The PDK used here is ASAP7 with modified .lib files: the timing, capacitance and power values were changed, while the .lef, .gds and wire RC files are unchanged. All results below are for the modified .lib, and differ from what the original PDK gives.

<file path="src/rtl/fpro_mmio_arbiter.sv">
// Two-master round-robin arbiter in front of the FPro MMIO bus.
// Each granted request becomes one single-cycle cs/wr/rd strobe followed by an ack pulse.
module fpro_mmio_arbiter #(
    parameter int ADDR_W = 21,
    parameter int DATA_W = 32
) (
    input  logic              clk,
    input  logic              reset,
    input  logic              m0_req,
    input  logic              m0_wr,
    input  logic [ADDR_W-1:0] m0_addr,
    input  logic [DATA_W-1:0] m0_wr_data,
    output logic [DATA_W-1:0] m0_rd_data,
    output logic              m0_ack,
    input  logic              m1_req,
    input  logic              m1_wr,
    input  logic [ADDR_W-1:0] m1_addr,
    input  logic [DATA_W-1:0] m1_wr_data,
    output logic [DATA_W-1:0] m1_rd_data,
    output logic              m1_ack,
    output logic              mmio_cs,
    output logic              mmio_wr,
    output logic              mmio_rd,
    output logic [ADDR_W-1:0] mmio_addr,
    output logic [DATA_W-1:0] mmio_wr_data,
    input  logic [DATA_W-1:0] mmio_rd_data,
    output logic              busy,
    output logic              gnt_id
);

    typedef enum logic [1:0] {
        IDLE,
        ISSUE,
        ACK
    } state_t;

    state_t            state;
    state_t            state_next;
    logic              last;
    logic              win_valid;
    logic              win_id;
    logic              win_wr;
    logic [ADDR_W-1:0] win_addr;
    logic [DATA_W-1:0] win_wr_data;

    // Under contention the master that did not own the previous transaction wins.
    always_comb begin
        win_valid = m0_req | m1_req;
        if (m0_req && m1_req) begin
            win_id = ~last;
        end else begin
            win_id = m1_req;
        end
        win_wr      = win_id ? m1_wr      : m0_wr;
        win_addr    = win_id ? m1_addr    : m0_addr;
        win_wr_data = win_id ? m1_wr_data : m0_wr_data;
    end

    always_ff @(posedge clk or posedge reset) begin
        if (reset) begin
            state <= IDLE;
        end else begin
            state <= state_next;
        end
    end

    always_comb begin
        state_next = state;
        case (state)
            IDLE:    if (win_valid) state_next = ISSUE;
            ISSUE:   state_next = ACK;
            ACK:     state_next = IDLE;
            default: state_next = IDLE;
        endcase
    end

    always_comb begin
        busy = (state != IDLE);
    end

    // Strobes and acks are registered one state ahead so they line up with ISSUE and ACK.
    always_ff @(posedge clk or posedge reset) begin
        if (reset) begin
            mmio_cs      <= 1'b0;
            mmio_wr      <= 1'b0;
            mmio_rd      <= 1'b0;
            mmio_addr    <= '0;
            mmio_wr_data <= '0;
            m0_ack       <= 1'b0;
            m1_ack       <= 1'b0;
            m0_rd_data   <= '0;
            m1_rd_data   <= '0;
            gnt_id       <= 1'b0;
            last         <= 1'b1;
        end else begin
            mmio_cs <= 1'b0;
            mmio_wr <= 1'b0;
            mmio_rd <= 1'b0;
            m0_ack  <= 1'b0;
            m1_ack  <= 1'b0;
            case (state)
                IDLE: begin
                    if (win_valid) begin
                        mmio_cs      <= 1'b1;
                        mmio_wr      <= win_wr;
                        mmio_rd      <= ~win_wr;
                        mmio_addr    <= win_addr;
                        mmio_wr_data <= win_wr_data;
                        gnt_id       <= win_id;
                    end
                end
                ISSUE: begin
                    if (gnt_id) begin
                        m1_ack <= 1'b1;
                        if (mmio_rd) m1_rd_data <= mmio_rd_data;
                    end else begin
                        m0_ack <= 1'b1;
                        if (mmio_rd) m0_rd_data <= mmio_rd_data;
                    end
                end
                ACK: begin
                    last <= gnt_id;
                end
                default: ;
            endcase
        end
    end

endmodule

</file>
<file path="config.mk">
export PLATFORM = asap7
export DESIGN_NAME = fpro_mmio_arbiter
export DESIGN_NICKNAME = d
export VERILOG_FILES = /design/src/rtl/fpro_mmio_arbiter.sv
export SDC_FILE = /design/constraint.sdc
export NUM_CORES = 1
export LEC_CHECK = 0
export BC_NLDM_LIB_FILES = /design/modified/asap7sc7p5t_AO_RVT_FF_nldm_211120.lib /design/modified/asap7sc7p5t_INVBUF_RVT_FF_nldm_220122.lib /design/modified/asap7sc7p5t_OA_RVT_FF_nldm_211120.lib /design/modified/asap7sc7p5t_SIMPLE_RVT_FF_nldm_211120.lib /design/modified/asap7sc7p5t_SEQ_RVT_FF_nldm_220123.lib
export BUFFER_PORTS_ARGS = -buffer_cell BUFx4_ASAP7_75t_R
export CELL_PAD_IN_SITES_DETAIL_PLACEMENT = 1
export CELL_PAD_IN_SITES_GLOBAL_PLACEMENT = 1
export CORE_MARGIN = 1
export CORE_UTILIZATION = 35
export CORNER = BC
export DETAILED_ROUTE_END_ITERATION = 10
export PLACE_DENSITY_LB_ADDON = 0.1
export SYNTH_ARGS = -nofsm -noshare
export SYNTH_HDL_FRONTEND = slang
export SYNTH_SLANG_ARGS = --single-unit
</file>
<file path="constraint.sdc">
# times in ps, capacitances in fF
create_clock -name clk -period 400 [get_ports clk]
set_input_delay 80 -clock clk [delete_from_list [all_inputs] [get_ports clk]]
set_output_delay 80 -clock clk [all_outputs]
set_load 0.5 [all_outputs]
</file>
<file path="asap7_excerpts/config.mk">
# From asap7/config.mk (excerpt)
# A value set with ?= is a default, which the design's own settings replace.
export DONT_USE_CELLS          = *x1p*_ASAP7* *xp*_ASAP7*
export DONT_USE_CELLS          += SDF* ICG*
export MIN_ROUTING_LAYER       ?= M2
export MIN_CLK_ROUTING_LAYER   ?= M4
export MAX_ROUTING_LAYER       ?= M7
</file>
<file path="asap7_excerpts/tech.lef">
# From asap7/lef/asap7_tech_1x_201209.lef (excerpt)
LAYER M2
  TYPE ROUTING ;
  DIRECTION HORIZONTAL ;
  WIDTH 0.018 ;
  PITCH 0.045 0.036 ;
END M2
LAYER M3
  TYPE ROUTING ;
  DIRECTION VERTICAL ;
  PITCH 0.036 ;
  WIDTH 0.018 ;
END M3
LAYER M4
  TYPE ROUTING ;
  DIRECTION HORIZONTAL ;
  PITCH 0.048 ;
  WIDTH 0.024 ;
END M4
LAYER M5
  TYPE ROUTING ;
  DIRECTION VERTICAL ;
  PITCH 0.048 ;
  WIDTH 0.024 ;
END M5
LAYER M6
  TYPE ROUTING ;
  DIRECTION HORIZONTAL ;
  PITCH 0.064 ;
  WIDTH 0.032 ;
END M6
LAYER M7
  TYPE ROUTING ;
  DIRECTION VERTICAL ;
  PITCH 0.064 ;
  WIDTH 0.032 ;
  TYPE ROUTING ;
  DIRECTION VERTICAL ;
END M7
# From asap7/lef/asap7sc7p5t_28_R_1x_220121a.lef (excerpt)
SITE asap7sc7p5t
  CLASS CORE ;
  SIZE 0.054 BY 0.270 ;
END asap7sc7p5t
</file>
<file path="asap7_excerpts/setRC.tcl">
# From asap7/setRC.tcl (excerpt)
# kohm/um and fF/um, for estimates until the routed wires are extracted.
set_layer_rc -layer M2 -resistance 4.62311E-02 -capacitance 1.84542E-01
set_layer_rc -layer M3 -resistance 3.63251E-02 -capacitance 1.53955E-01
set_layer_rc -layer M4 -resistance 2.03083E-02 -capacitance 1.89434E-01
set_layer_rc -layer M5 -resistance 1.93005E-02 -capacitance 1.71593E-01
set_layer_rc -layer M6 -resistance 1.18619E-02 -capacitance 1.76146E-01
set_layer_rc -layer M7 -resistance 1.25311E-02 -capacitance 1.47030E-01
set_wire_rc -signal -resistance 3.23151E-02 -capacitance 1.73323E-01
set_wire_rc -clock -resistance 5.13971E-02 -capacitance 1.44549E-01
</file>
<file path="asap7_excerpts/modified/cells.lib">
/* modified .lib (not the original values) */
/* An excerpt, not the whole library; the values are the modified ones that the flow read. Cells:
   for some kinds of gate, the type with the most instances after synthesis. It also covers part of
   the worst setup path after layout. Some of that path's arcs have their delay table, with only the
   index points near the path's slews and loads. Where several tables fit an arc's edges, the
   slowest sets its delay; tables that set no delay on this path are left out. Further tables are
   examples, with their first few index points only. All files have the units and conditions of the
   first. Other cells, attributes and tables are omitted. */
/* /design/modified/asap7sc7p5t_AO_RVT_FF_nldm_211120.lib (modified) */
library (asap7sc7p5t_AO_RVT_FF_nldm_211120) {
  delay_model : table_lookup;
  capacitive_load_unit (1,ff);
  leakage_power_unit : "1pW";
  time_unit : "1ps";
  voltage_unit : "1V";
  input_threshold_pct_fall : 50;
  input_threshold_pct_rise : 50;
  nom_voltage : 0.77;
  output_threshold_pct_fall : 50;
  output_threshold_pct_rise : 50;
  slew_lower_threshold_pct_fall : 10;
  slew_lower_threshold_pct_rise : 10;
  slew_upper_threshold_pct_fall : 90;
  slew_upper_threshold_pct_rise : 90;
  lu_table_template (delay_template_7x7_x1) {
    variable_1 : input_net_transition;
    variable_2 : total_output_net_capacitance;
  }
  cell (AO21x1_ASAP7_75t_R) {
    area : 0.08748;
    leakage_power () {
      value : 90.2166;
    }
    pin (Y) {
      direction : output;
      function : "(A1 * A2) + (B)";
      timing () {
        related_pin : "A1";
        timing_sense : positive_unate;
        timing_type : combinational;
        cell_rise (delay_template_7x7_x1) {
          index_1 ("5, 10, 20");
          index_2 ("0.72, 1.44");
          values ( \
            "15.5049, 18.3653", \
            "16.6089, 19.4739", \
            "18.4368, 21.3542" \
          );
        }
      }
    }
    pin (A1) {
      direction : input;
      capacitance : 0.725409;
      rise_capacitance : 0.725409;
      fall_capacitance : 0.715568;
    }
    pin (A2) {
      direction : input;
      capacitance : 0.741982;
      rise_capacitance : 0.741982;
      fall_capacitance : 0.741781;
    }
    pin (B) {
      direction : input;
      capacitance : 0.742322;
      rise_capacitance : 0.733377;
      fall_capacitance : 0.742322;
    }
  }
}
/* /design/modified/asap7sc7p5t_INVBUF_RVT_FF_nldm_220122.lib (modified) */
library (asap7sc7p5t_INVBUF_RVT_FF_nldm_211120) {
  lu_table_template (delay_template_7x7_x1) {
    variable_1 : input_net_transition;
    variable_2 : total_output_net_capacitance;
  }
  cell (BUFx2_ASAP7_75t_R) {
    area : 0.0729;
    leakage_power () {
      value : 81.7599;
    }
    pin (Y) {
      direction : output;
      function : "A";
    }
    pin (A) {
      direction : input;
      capacitance : 0.450093;
      rise_capacitance : 0.450093;
      fall_capacitance : 0.449831;
    }
  }
  cell (BUFx6f_ASAP7_75t_R) {
    area : 0.1458;
    pin (Y) {
      direction : output;
      function : "A";
      timing () {
        related_pin : "A";
        timing_sense : positive_unate;
        timing_type : combinational;
        cell_fall (delay_template_7x7_x1) {
          index_1 ("40, 80, 160");
          index_2 ("23.04, 46.08, 92.16");
          values ( \
            "24.0002, 31.3478, 45.748", \
            "29.3174, 36.692, 51.13", \
            "36.6981, 44.1249, 58.471" \
          );
        }
      }
    }
    pin (A) {
      direction : input;
      capacitance : 1.03986;
      rise_capacitance : 1.03986;
      fall_capacitance : 1.0371;
    }
  }
  cell (INVx1_ASAP7_75t_R) {
    area : 0.04374;
    leakage_power () {
      value : 47.9458;
    }
    pin (Y) {
      direction : output;
      function : "!A";
    }
    pin (A) {
      direction : input;
      capacitance : 0.69739;
      rise_capacitance : 0.697352;
      fall_capacitance : 0.69739;
    }
  }
  cell (INVx2_ASAP7_75t_R) {
    area : 0.05832;
    pin (Y) {
      direction : output;
      function : "!A";
      timing () {
        related_pin : "A";
        timing_sense : negative_unate;
        timing_type : combinational;
        cell_fall (delay_template_7x7_x1) {
          index_1 ("20, 40, 80");
          index_2 ("1.44, 2.88");
          values ( \
            "6.817, 9.55028", \
            "8.55513, 12.249", \
            "10.5703, 15.4707" \
          );
        }
      }
    }
    pin (A) {
      direction : input;
      capacitance : 1.34686;
      rise_capacitance : 1.34588;
      fall_capacitance : 1.34686;
    }
  }
}
/* /design/modified/asap7sc7p5t_OA_RVT_FF_nldm_211120.lib (modified) */
library (asap7sc7p5t_OA_RVT_FF_nldm_211120) {
  lu_table_template (delay_template_7x7_x1) {
    variable_1 : input_net_transition;
    variable_2 : total_output_net_capacitance;
  }
  power_lut_template (power_template_7x7_x1) {
    variable_1 : input_transition_time;
    variable_2 : total_output_net_capacitance;
  }
  cell (OA21x2_ASAP7_75t_R) {
    area : 0.10206;
    leakage_power () {
      value : 201.268;
    }
    pin (Y) {
      direction : output;
      function : "(A1 * B) + (A2 * B)";
      timing () {
        related_pin : "B";
        timing_sense : positive_unate;
        timing_type : combinational;
        when : "(A1 * !A2)";
        cell_rise (delay_template_7x7_x1) {
          index_1 ("10, 20");
          index_2 ("1.44, 2.88");
          values ( \
            "13.0254, 14.9629", \
            "14.388, 16.3227" \
          );
        }
      }
      internal_power () {
        related_pin : "B";
        when : "(!A1 * A2)";
        rise_power (power_template_7x7_x1) {
          index_1 ("5, 10");
          index_2 ("1.44, 2.88, 5.76");
          values ( \
            "0.223311, 0.233645, 0.245161", \
            "0.217243, 0.226891, 0.23902" \
          );
        }
      }
    }
    pin (A1) {
      direction : input;
      capacitance : 0.531787;
      rise_capacitance : 0.524703;
      fall_capacitance : 0.531787;
    }
    pin (A2) {
      direction : input;
      capacitance : 0.557701;
      rise_capacitance : 0.557701;
      fall_capacitance : 0.557642;
    }
    pin (B) {
      direction : input;
      capacitance : 0.547236;
      rise_capacitance : 0.547236;
      fall_capacitance : 0.541157;
    }
  }
}
/* /design/modified/asap7sc7p5t_SIMPLE_RVT_FF_nldm_211120.lib (modified) */
library (asap7sc7p5t_SIMPLE_RVT_FF_nldm_250407) {
  lu_table_template (delay_template_7x7) {
    variable_1 : input_net_transition;
    variable_2 : total_output_net_capacitance;
  }
  power_lut_template (power_template_7x7) {
    variable_1 : input_transition_time;
    variable_2 : total_output_net_capacitance;
  }
  cell (AND2x2_ASAP7_75t_R) {
    area : 0.08748;
    cell_leakage_power : 74.0255;
    leakage_power () {
      value : 74.0255;
    }
    pin (Y) {
      direction : output;
      function : "(A * B)";
      timing () {
        related_pin : "A";
        timing_sense : positive_unate;
        timing_type : combinational;
        cell_rise (delay_template_7x7) {
          index_1 ("5, 10");
          index_2 ("1.44, 2.88, 5.76");
          values ( \
            "15.2462, 17.8568, 22.3601", \
            "16.2638, 18.8719, 23.3693" \
          );
        }
      }
    }
    pin (A) {
      direction : input;
      capacitance : 0.63339;
      rise_capacitance : 0.63339;
      fall_capacitance : 0.620744;
    }
    pin (B) {
      direction : input;
      capacitance : 0.646252;
      rise_capacitance : 0.645276;
      fall_capacitance : 0.646252;
    }
  }
  cell (NAND2x1_ASAP7_75t_R) {
    area : 0.08748;
    cell_leakage_power : 80.3251;
    leakage_power () {
      value : 80.3251;
    }
    pin (Y) {
      direction : output;
      function : "(!A) + (!B)";
      timing () {
        related_pin : "B";
        timing_sense : negative_unate;
        timing_type : combinational;
        cell_rise (delay_template_7x7) {
          index_1 ("10, 20, 40, 80");
          index_2 ("0.72, 1.44, 2.88");
          values ( \
            "6.78937, 8.62726, 12.0845", \
            "8.74019, 11.1708, 15.0204", \
            "11.5968, 14.7813, 19.835", \
            "15.8772, 20.0702, 26.6953" \
          );
        }
      }
      internal_power () {
        related_pin : "B";
        rise_power (power_template_7x7) {
          index_1 ("5, 10, 20");
          index_2 ("0.72, 1.44");
          values ( \
            "0.287481, 0.31431", \
            "0.2622, 0.285476", \
            "0.253262, 0.267187" \
          );
        }
      }
    }
    pin (A) {
      direction : input;
      capacitance : 0.992662;
      rise_capacitance : 0.992662;
      fall_capacitance : 0.961685;
    }
    pin (B) {
      direction : input;
      capacitance : 0.994106;
      rise_capacitance : 0.992625;
      fall_capacitance : 0.994106;
    }
  }
  cell (NOR2x1_ASAP7_75t_R) {
    area : 0.08748;
    cell_leakage_power : 55.9649;
    leakage_power () {
      value : 55.9649;
    }
    pin (Y) {
      direction : output;
      function : "(!A * !B)";
      timing () {
        related_pin : "A";
        timing_sense : negative_unate;
        timing_type : combinational;
        cell_rise (delay_template_7x7) {
          index_1 ("5, 10");
          index_2 ("0.72, 1.44");
          values ( \
            "4.66781, 5.96741", \
            "5.50625, 6.84733" \
          );
        }
      }
    }
    pin (A) {
      direction : input;
      capacitance : 0.969602;
      rise_capacitance : 0.936948;
      fall_capacitance : 0.969602;
    }
    pin (B) {
      direction : input;
      capacitance : 0.982729;
      rise_capacitance : 0.982729;
      fall_capacitance : 0.980985;
    }
  }
  cell (OR4x1_ASAP7_75t_R) {
    area : 0.10206;
    cell_leakage_power : 80.5823;
    leakage_power () {
      value : 80.5823;
    }
    pin (Y) {
      direction : output;
      function : "(A) + (B) + (C) + (D)";
      timing () {
        related_pin : "C";
        timing_sense : positive_unate;
        timing_type : combinational;
        cell_fall (delay_template_7x7) {
          index_1 ("5, 10, 20, 40");
          index_2 ("23.04, 46.08");
          values ( \
            "72.5955, 120.035", \
            "73.3914, 120.831", \
            "74.9724, 122.414", \
            "77.8766, 125.314" \
          );
        }
      }
    }
    pin (A) {
      direction : input;
      capacitance : 0.801455;
      rise_capacitance : 0.801455;
      fall_capacitance : 0.799564;
    }
    pin (B) {
      direction : input;
      capacitance : 0.748647;
      rise_capacitance : 0.734616;
      fall_capacitance : 0.748647;
    }
    pin (C) {
      direction : input;
      capacitance : 0.747047;
      rise_capacitance : 0.731593;
      fall_capacitance : 0.747047;
    }
    pin (D) {
      direction : input;
      capacitance : 0.76914;
      rise_capacitance : 0.752337;
      fall_capacitance : 0.76914;
    }
  }
  cell (TIEHIx1_ASAP7_75t_R) {
    area : 0.04374;
    cell_leakage_power : 0.717822;
    leakage_power () {
      value : 0.717822;
    }
    pin (H) {
      direction : output;
      function : "1";
    }
  }
}
/* /design/modified/asap7sc7p5t_SEQ_RVT_FF_nldm_220123.lib (modified) */
library (asap7sc7p5t_SEQ_RVT_FF_nldm_220123) {
  lu_table_template (delay_template_7x7) {
    variable_1 : input_net_transition;
    variable_2 : total_output_net_capacitance;
  }
  power_lut_template (passive_power_template_7x1) {
    variable_1 : input_transition_time;
  }
  cell (DFFASRHQNx1_ASAP7_75t_R) {
    area : 0.37908;
    leakage_power () {
      value : 150.63;
    }
    pin (QN) {
      direction : output;
      function : "IQN";
      timing () {
        related_pin : "CLK";
        timing_sense : non_unate;
        timing_type : rising_edge;
        cell_rise (delay_template_7x7) {
          index_1 ("5, 10, 20");
          index_2 ("2.88, 5.76, 11.52");
          values ( \
            "32.8768, 39.7482, 51.4369", \
            "33.9617, 40.8317, 52.5467", \
            "35.8842, 42.7563, 54.4669" \
          );
        }
      }
    }
    pin (CLK) {
      direction : input;
      capacitance : 0.533341;
      rise_capacitance : 0.533341;
      fall_capacitance : 0.533135;
      internal_power () {
        when : "(!D * !RESETN * !SETN * !QN)";
        rise_power (passive_power_template_7x1) {
          index_1 ("5, 10");
          values ( \
            "0.277635, 0.273618" \
          );
        }
      }
    }
    pin (D) {
      direction : input;
      capacitance : 0.660835;
      rise_capacitance : 0.660835;
      fall_capacitance : 0.657742;
    }
    pin (RESETN) {
      direction : input;
      capacitance : 0.851084;
      rise_capacitance : 0.851084;
      fall_capacitance : 0.848321;
    }
    pin (SETN) {
      direction : input;
      capacitance : 1.23433;
      rise_capacitance : 1.23184;
      fall_capacitance : 1.23433;
    }
    ff (IQN,IQNN) {
      clear : "!SETN";
      clocked_on : "CLK";
      next_state : "!D";
      preset : "!RESETN";
    }
  }
}
</file>
# results with the modified .lib
* Word-level counts from Yosys, hierarchy flattened
Index checks and enable logic that the tools add are counted.
** Word-level totals
- Output and inout port bits :: 124
- Memory bits (writable) :: 0
- Memories kept :: 0
- Memory bits (read-only) :: 0
- Latch bits :: 0
- Bits in registers :: 126
** Cells by class
- Shift operators :: 0
- Add/sub/neg operators :: 0
- $lt $le $gt $ge :: 0
- Reduce and logical (&&, ||, !) cells :: 6
- Multiplexer cells :: 16
- Bitwise logic cells :: 4
- Divide/modulo/power cells :: 0
- Multipliers :: 0
- Equal/unequal tests :: 3
** Operators by type and width (number)
- 32-bit two-way mux :: 1
- 21-bit two-way mux :: 1
- 1-bit two-way mux :: 12
- 3-bit AND reduction :: 2
- 2-bit case mux with 2 select lines :: 1
- 1-bit NOT :: 3
- 2-bit by 1-bit == test with 1-bit output, second input constant :: 1
- 2-bit == test, second input constant :: 1
- 2-bit zero test :: 1
- 2-bit two-way mux :: 1
- 2-bit inequality test, second input constant :: 1
- 2-bit AND reduction :: 1
- 2-bit nonzero test :: 1
- 1-bit logical AND :: 1
- 1-bit OR :: 1

* Depth between registers and ports, before layout
- Word-level depth :: 6
- Gate-level depth with buffers :: 7
- Gate-level depth less buffers :: 4

* Worst setup path before layout
Ideal clock, no wire load.
- Kind :: input to register
- From :: in m0_req
- To :: reg mmio_addr[0]
- Data arrival time :: 163.0 ps
- Setup slack :: 226.7 ps
- Setup time :: 10.3 ps
- Data required time :: 389.7 ps
- Buffers on the path :: 2
- Stages :: 6
- Cells stage by stage :: INVx1 -> OA21x2 -> BUFx2 -> BUFx2 -> AO21x1 -> OA22x2
** On the way
- Longest elaborated chain between the ends :: 3
- Elaborated cells on any way between the ends :: 5
- Classes of those cells :: mux: 2; bitwise: 1; reduce/logical: 2
** Ends and longest elaborated chain
- start, declared :: line 9 : input logic m0_req,
- 1-bit logical AND :: line 49 : if (m0_req && m1_req) begin
- 1-bit two-way mux :: line 49
- 21-bit two-way mux :: line 55 : win_addr = win_id ? m1_addr : m0_addr;
- end signal, assigned :: line 107 : mmio_addr <= win_addr;
- end, declared :: line 24 : output logic [ADDR_W-1:0] mmio_addr,
Parallel ways exist; a longest one is shown, timed or not.
A chain may end at the register's enable or synchronous reset.

* Worst setup path after layout
- From :: reg state[1]
- To :: reg m1_rd_data[1]
** On the way
- Longest elaborated chain between the ends :: 2
** Ends and longest elaborated chain
- start, declared :: line 37 : state_t state;
- start signal, assigned :: line 63 : state <= state_next;
- 2-bit by 1-bit == test with 1-bit output :: line 101 : case (state)
- 3-bit AND reduction (no line)
- end signal, assigned :: line 115 : if (mmio_rd) m1_rd_data <= mmio_rd_data;
- end, declared :: line 19 : output logic [DATA_W-1:0] m1_rd_data,
No other way between the ends.

* Use of the excerpt's cells after synthesis
** Cells by type
- INVx1 :: number 127, area 5.555 um^2
- DFFASRHQNx1 :: number 126, area 47.764 um^2
- OA21x2 :: number 66, area 6.736 um^2
- NAND2x1 :: number 64, area 5.599 um^2
- AND2x2 :: number 55, area 4.811 um^2
- AO21x1 :: number 54, area 4.724 um^2
- BUFx2 :: number 19, area 1.385 um^2
- INVx2 :: number 3, area 0.175 um^2
- BUFx6f :: number 2, area 0.292 um^2
- OR4x1 :: number 2, area 0.204 um^2
- NOR2x1 :: number 2, area 0.175 um^2
- TIEHIx1 :: number 1, area 0.044 um^2
- types not in the excerpt (9) :: number 78, area 10.643 um^2
- all cells :: number 599, area 88.107 um^2

* Cell delays on the worst setup path of the routed design
Extracted parasitics: loads include the wires, and delays are computed at the effective capacitance, not at the whole load.
** Start of the path
- Kind :: register to register
- Launch clock arrival :: 42.8 ps
** Arc by arc
- DFFASRHQNx1 :: arc CLK->QN, edges rise->rise, input wire delay 0.0 ps, input slew 8.6 ps, fanout 7, load capacitance 6.77 fF, cell delay 42.1 ps
- INVx2 :: arc A->Y, edges rise->fall, input wire delay 0.9 ps, input slew 36.6 ps, fanout 3, load capacitance 2.29 fF, cell delay 10.3 ps
- OR4x1 :: arc C->Y, edges fall->fall, input wire delay 0.1 ps, input slew 13.2 ps, fanout 27, load capacitance 26.59 fF, cell delay 75.6 ps
- BUFx6f :: arc A->Y, edges fall->fall, input wire delay 4.4 ps, input slew 133.3 ps, fanout 38, load capacitance 34.64 fF, cell delay 34.7 ps
- NAND2x1 :: arc B->Y, edges fall->rise, input wire delay 7.9 ps, input slew 39.1 ps, fanout 1, load capacitance 0.63 fF, cell delay 11.1 ps
- OA21x2 :: arc B->Y, edges rise->rise, input wire delay 0.0 ps, input slew 11.9 ps, fanout 1, load capacitance 1.02 fF, cell delay 12.7 ps
** At the end point
- Data arrival time :: 242.7 ps
- Data required time :: 432.3 ps
- Setup slack :: 189.7 ps

# results with the modified .lib
==> summary.txt <==
Power
  • Leakage power: 66.7 nW
  • Pwr/cell area: 21800 mW/mm2
  • Tot Pwr: roughly 2.8 mW
  • Worst vdd ir: 5.44 mV

Setup path
  • CP startpoint kind: flip-flop
  • WP data arrival: roughly 240 ps
  • R2R cell count: 5
  • Crit. End Element: flip-flop
  • WS Path Type: flip-flop to flip-flop
  • Data required, critical path: 432 ps
  • Reg-to-reg slack, setup: 190 ps
  • Max FO, Critical Path: 38

Die
  • Die area: 319 um2
  • Core area: 248 um2
  • Die W: 17.9 um
  • I/O pin count: 268
  • Num rows: 58
  • Starting Density: 35.6%
  • Die H: 17.9 um

Detailed routing
  • Wl on M2: 888 um
  • Wire length per cell: just over 2 um
  • Vias: 6609
  • Routed wl M4: 236 um
  • DRT iter0 DRCs: 115
  • Total iterations of the first detailed-routing run: 4
  • M3 wire length: 954 um
  • DR vias/cell: 5.98
  • DRC Markers: 0
  • WL final: ~2200 um
  • Remaining antenna violation count: 0

Placed design
  • Inst Count DP: around 1100
  • Post-DP HPWL: 1650 um
  • RD Place Congestion: 0.525
  • Worst slack at placement: 167 ps
  • Input/output buffers: 267
  • Placement Cell Area: 121 um2

STA
  • Setup violations, final: 0
  • Fmax: between 4 and 5 GHz
  • RSZ-0062 raised after global routing: no
  • Final Hold Viols: 0
  • Final Slew Violations: 0
  • Rel. slew slack: about half
  • Hold WS: ~35 ps
  • Setup Skew: 2.45 ps
  • Fin crit share: 52.6%
  • Setup TNS: 0 ps
  • Slew @ Worst Pin: 157 ps
  • Min cycle time layout: roughly 210 ps
  • Min setup slack post-route: 190 ps

Synthesis
  • Cell area after synthesis: 88.1 um2
  • Post-synth top area cell: DFFASRHQNx1
  • Mapped Cells: roughly 600
  • Synth Register Bits: 126
  • Area fraction of the dominant cell type after synthesis: 54.2%
  • Sequential fraction of the synthesis area: 54.2%
  • Top FF cell, synth: DFFASRHQNx1
  • Async set or reset register ratio after synthesis: 100%
  • Synth cell types: 21
  • Synth top cells by count: 127 x INVx1, 126 x DFFASRHQNx1, 66 x OA21x2
  • Synth area leaders: DFFASRHQNx1 54%, OA22x2 8.8%, OA21x2 7.6%
  • Top-count cell post-synth: INVx1
  • Syn avg cell area: 0.147 um2
  • Yosys warnings: 1

GRT
  • Largest net degree at the start of global routing: 65
  • Gr ovfl total: 0
  • Total GRT Usage: about 8.5%
  • Vias in the first global route: approximately 6500
  • First-pass GRT wire length: 3460 um

Finish
  • Nets: 1122
  • Non-Filler Instances: between 1000 and 1500
  • Final instance area: between 100 and 150 um2
  • Area grow syn2layout: 44.5%
  • Share of layout cells above drive strength 1: between 40% and 50%
  • Antenna diode count: 0
  • Fill count: 1694
  • Finished Core Util: 51.4%

Job
  • Max_cap viols: 0

Worst hold path
  • Hold depth: 2
  • Min-delay worst type: flip-flop to flip-flop

Clock network
  • # hold bufs at CTS: 0
  • H-Tree Depth: 4
  • Skew-Pair Late Insertion Delay: 43 ps
  • Clock transition at the registers of the reported paths: 9 ps
  • CTS max path bufs: 2
  • Post-CTS Setup Inserts: 0
  • CTS tree: done
  • Root buffer cell: BUFx4
  • Cts repair resizes: 0
  • Clock sink total: 126
  • CTS buffer count: 17

Status
  • Status: completed
==> worst max-delay path: stages (launching register included) <==
cell and delay, ps:
DFFASRHQNx1 42, INVx2 10, OR4x1 76, BUFx6f 35, NAND2x1 11, OA21x2 13
==> layer usage <==
| layer | track usage (%) | part of all wire (%) |
|---|---|---|
| M2 | 19.6 | 40 |
| M3 | 14.7 | 42 |
| M4 | 4.22 | 11 |
| M5 | 4.18 | 7.3 |
| M6 | 0 | 0 |
| M7 | 0 | 0 |
==> placed cells by master, fill, tap and decap left out <==
cell	instances
TIEHIx1	126
AND2x4	1
BUFx12	1
INVx2	5
BUFx3	4
INVx3	1
NAND2x1	64
OR4x1	2
INVx4	3
OAI21x1	2
AND3x1	3
OA22x2	53
NOR2x1	2
BUFx10	16
BUFx4	268
INVx1	126
AO32x1	1
INVx5	1
DFFASRHQNx1	126
OA21x2	66
INVx6	3
OA211x2	1
BUFx6f	2
BUFx24	4
AO21x1	54
AND2x2	55
==> report_power, final <==
| group | switching (mW) | internal, mW | total, mW |
|---|---|---|---|
| logic | 0.467 | 0.870 | 1.34 |
| registers | 0.136 | 0.716 | 0.852 |
| clock network | 0.216 | 0.369 | 0.585 |
==> flip-flops by register name (all words and copies together), names as in the netlist <==
signal	flops
mmio_rd	1
m0_ack	1
mmio_addr	21
mmio_cs	1
m1_ack	1
mmio_wr_data	32
m0_rd_data	32
gnt_id	1
last	1
m1_rd_data	32
state	2
mmio_wr	1
==> worst paths after layout <==
path | startpoint | endpoint
max | state[1] | m1_rd_data[1]
min | m1_rd_data[21] | m1_rd_data[21]
max reg2reg | state[1] | m1_rd_data[1]
min reg2reg | m1_rd_data[21] | m1_rd_data[21]
max in group asynchronous | reset | m1_rd_data[24]
min in group asynchronous | reset | mmio_wr_data[14]
==> area by class of cell <==
class,instances,area (um2),share of cell area (%)
repair buffers,273,27.9,21.9
inverters,130,5.76,4.52
clock buffers,22,5.35,4.20
clock inverters,9,0.831,0.653
tie cells,126,5.51,4.33
multi-input cells,304,30.9,24.2
flip-flops and latches,126,47.8,37.5
well taps,116,3.38,2.66
==> kinds of logic after synthesis <==
group                  count (synthesis)  synth area share (%)
other                                  1                0.0496
AOI/OAI and AO/OA                    177                  22.3
and+or+nand+nor                      127                  12.7
buffers and inverters                168                  10.7
DFF                                  126                  54.2
(Power assumes the default switching activity.)
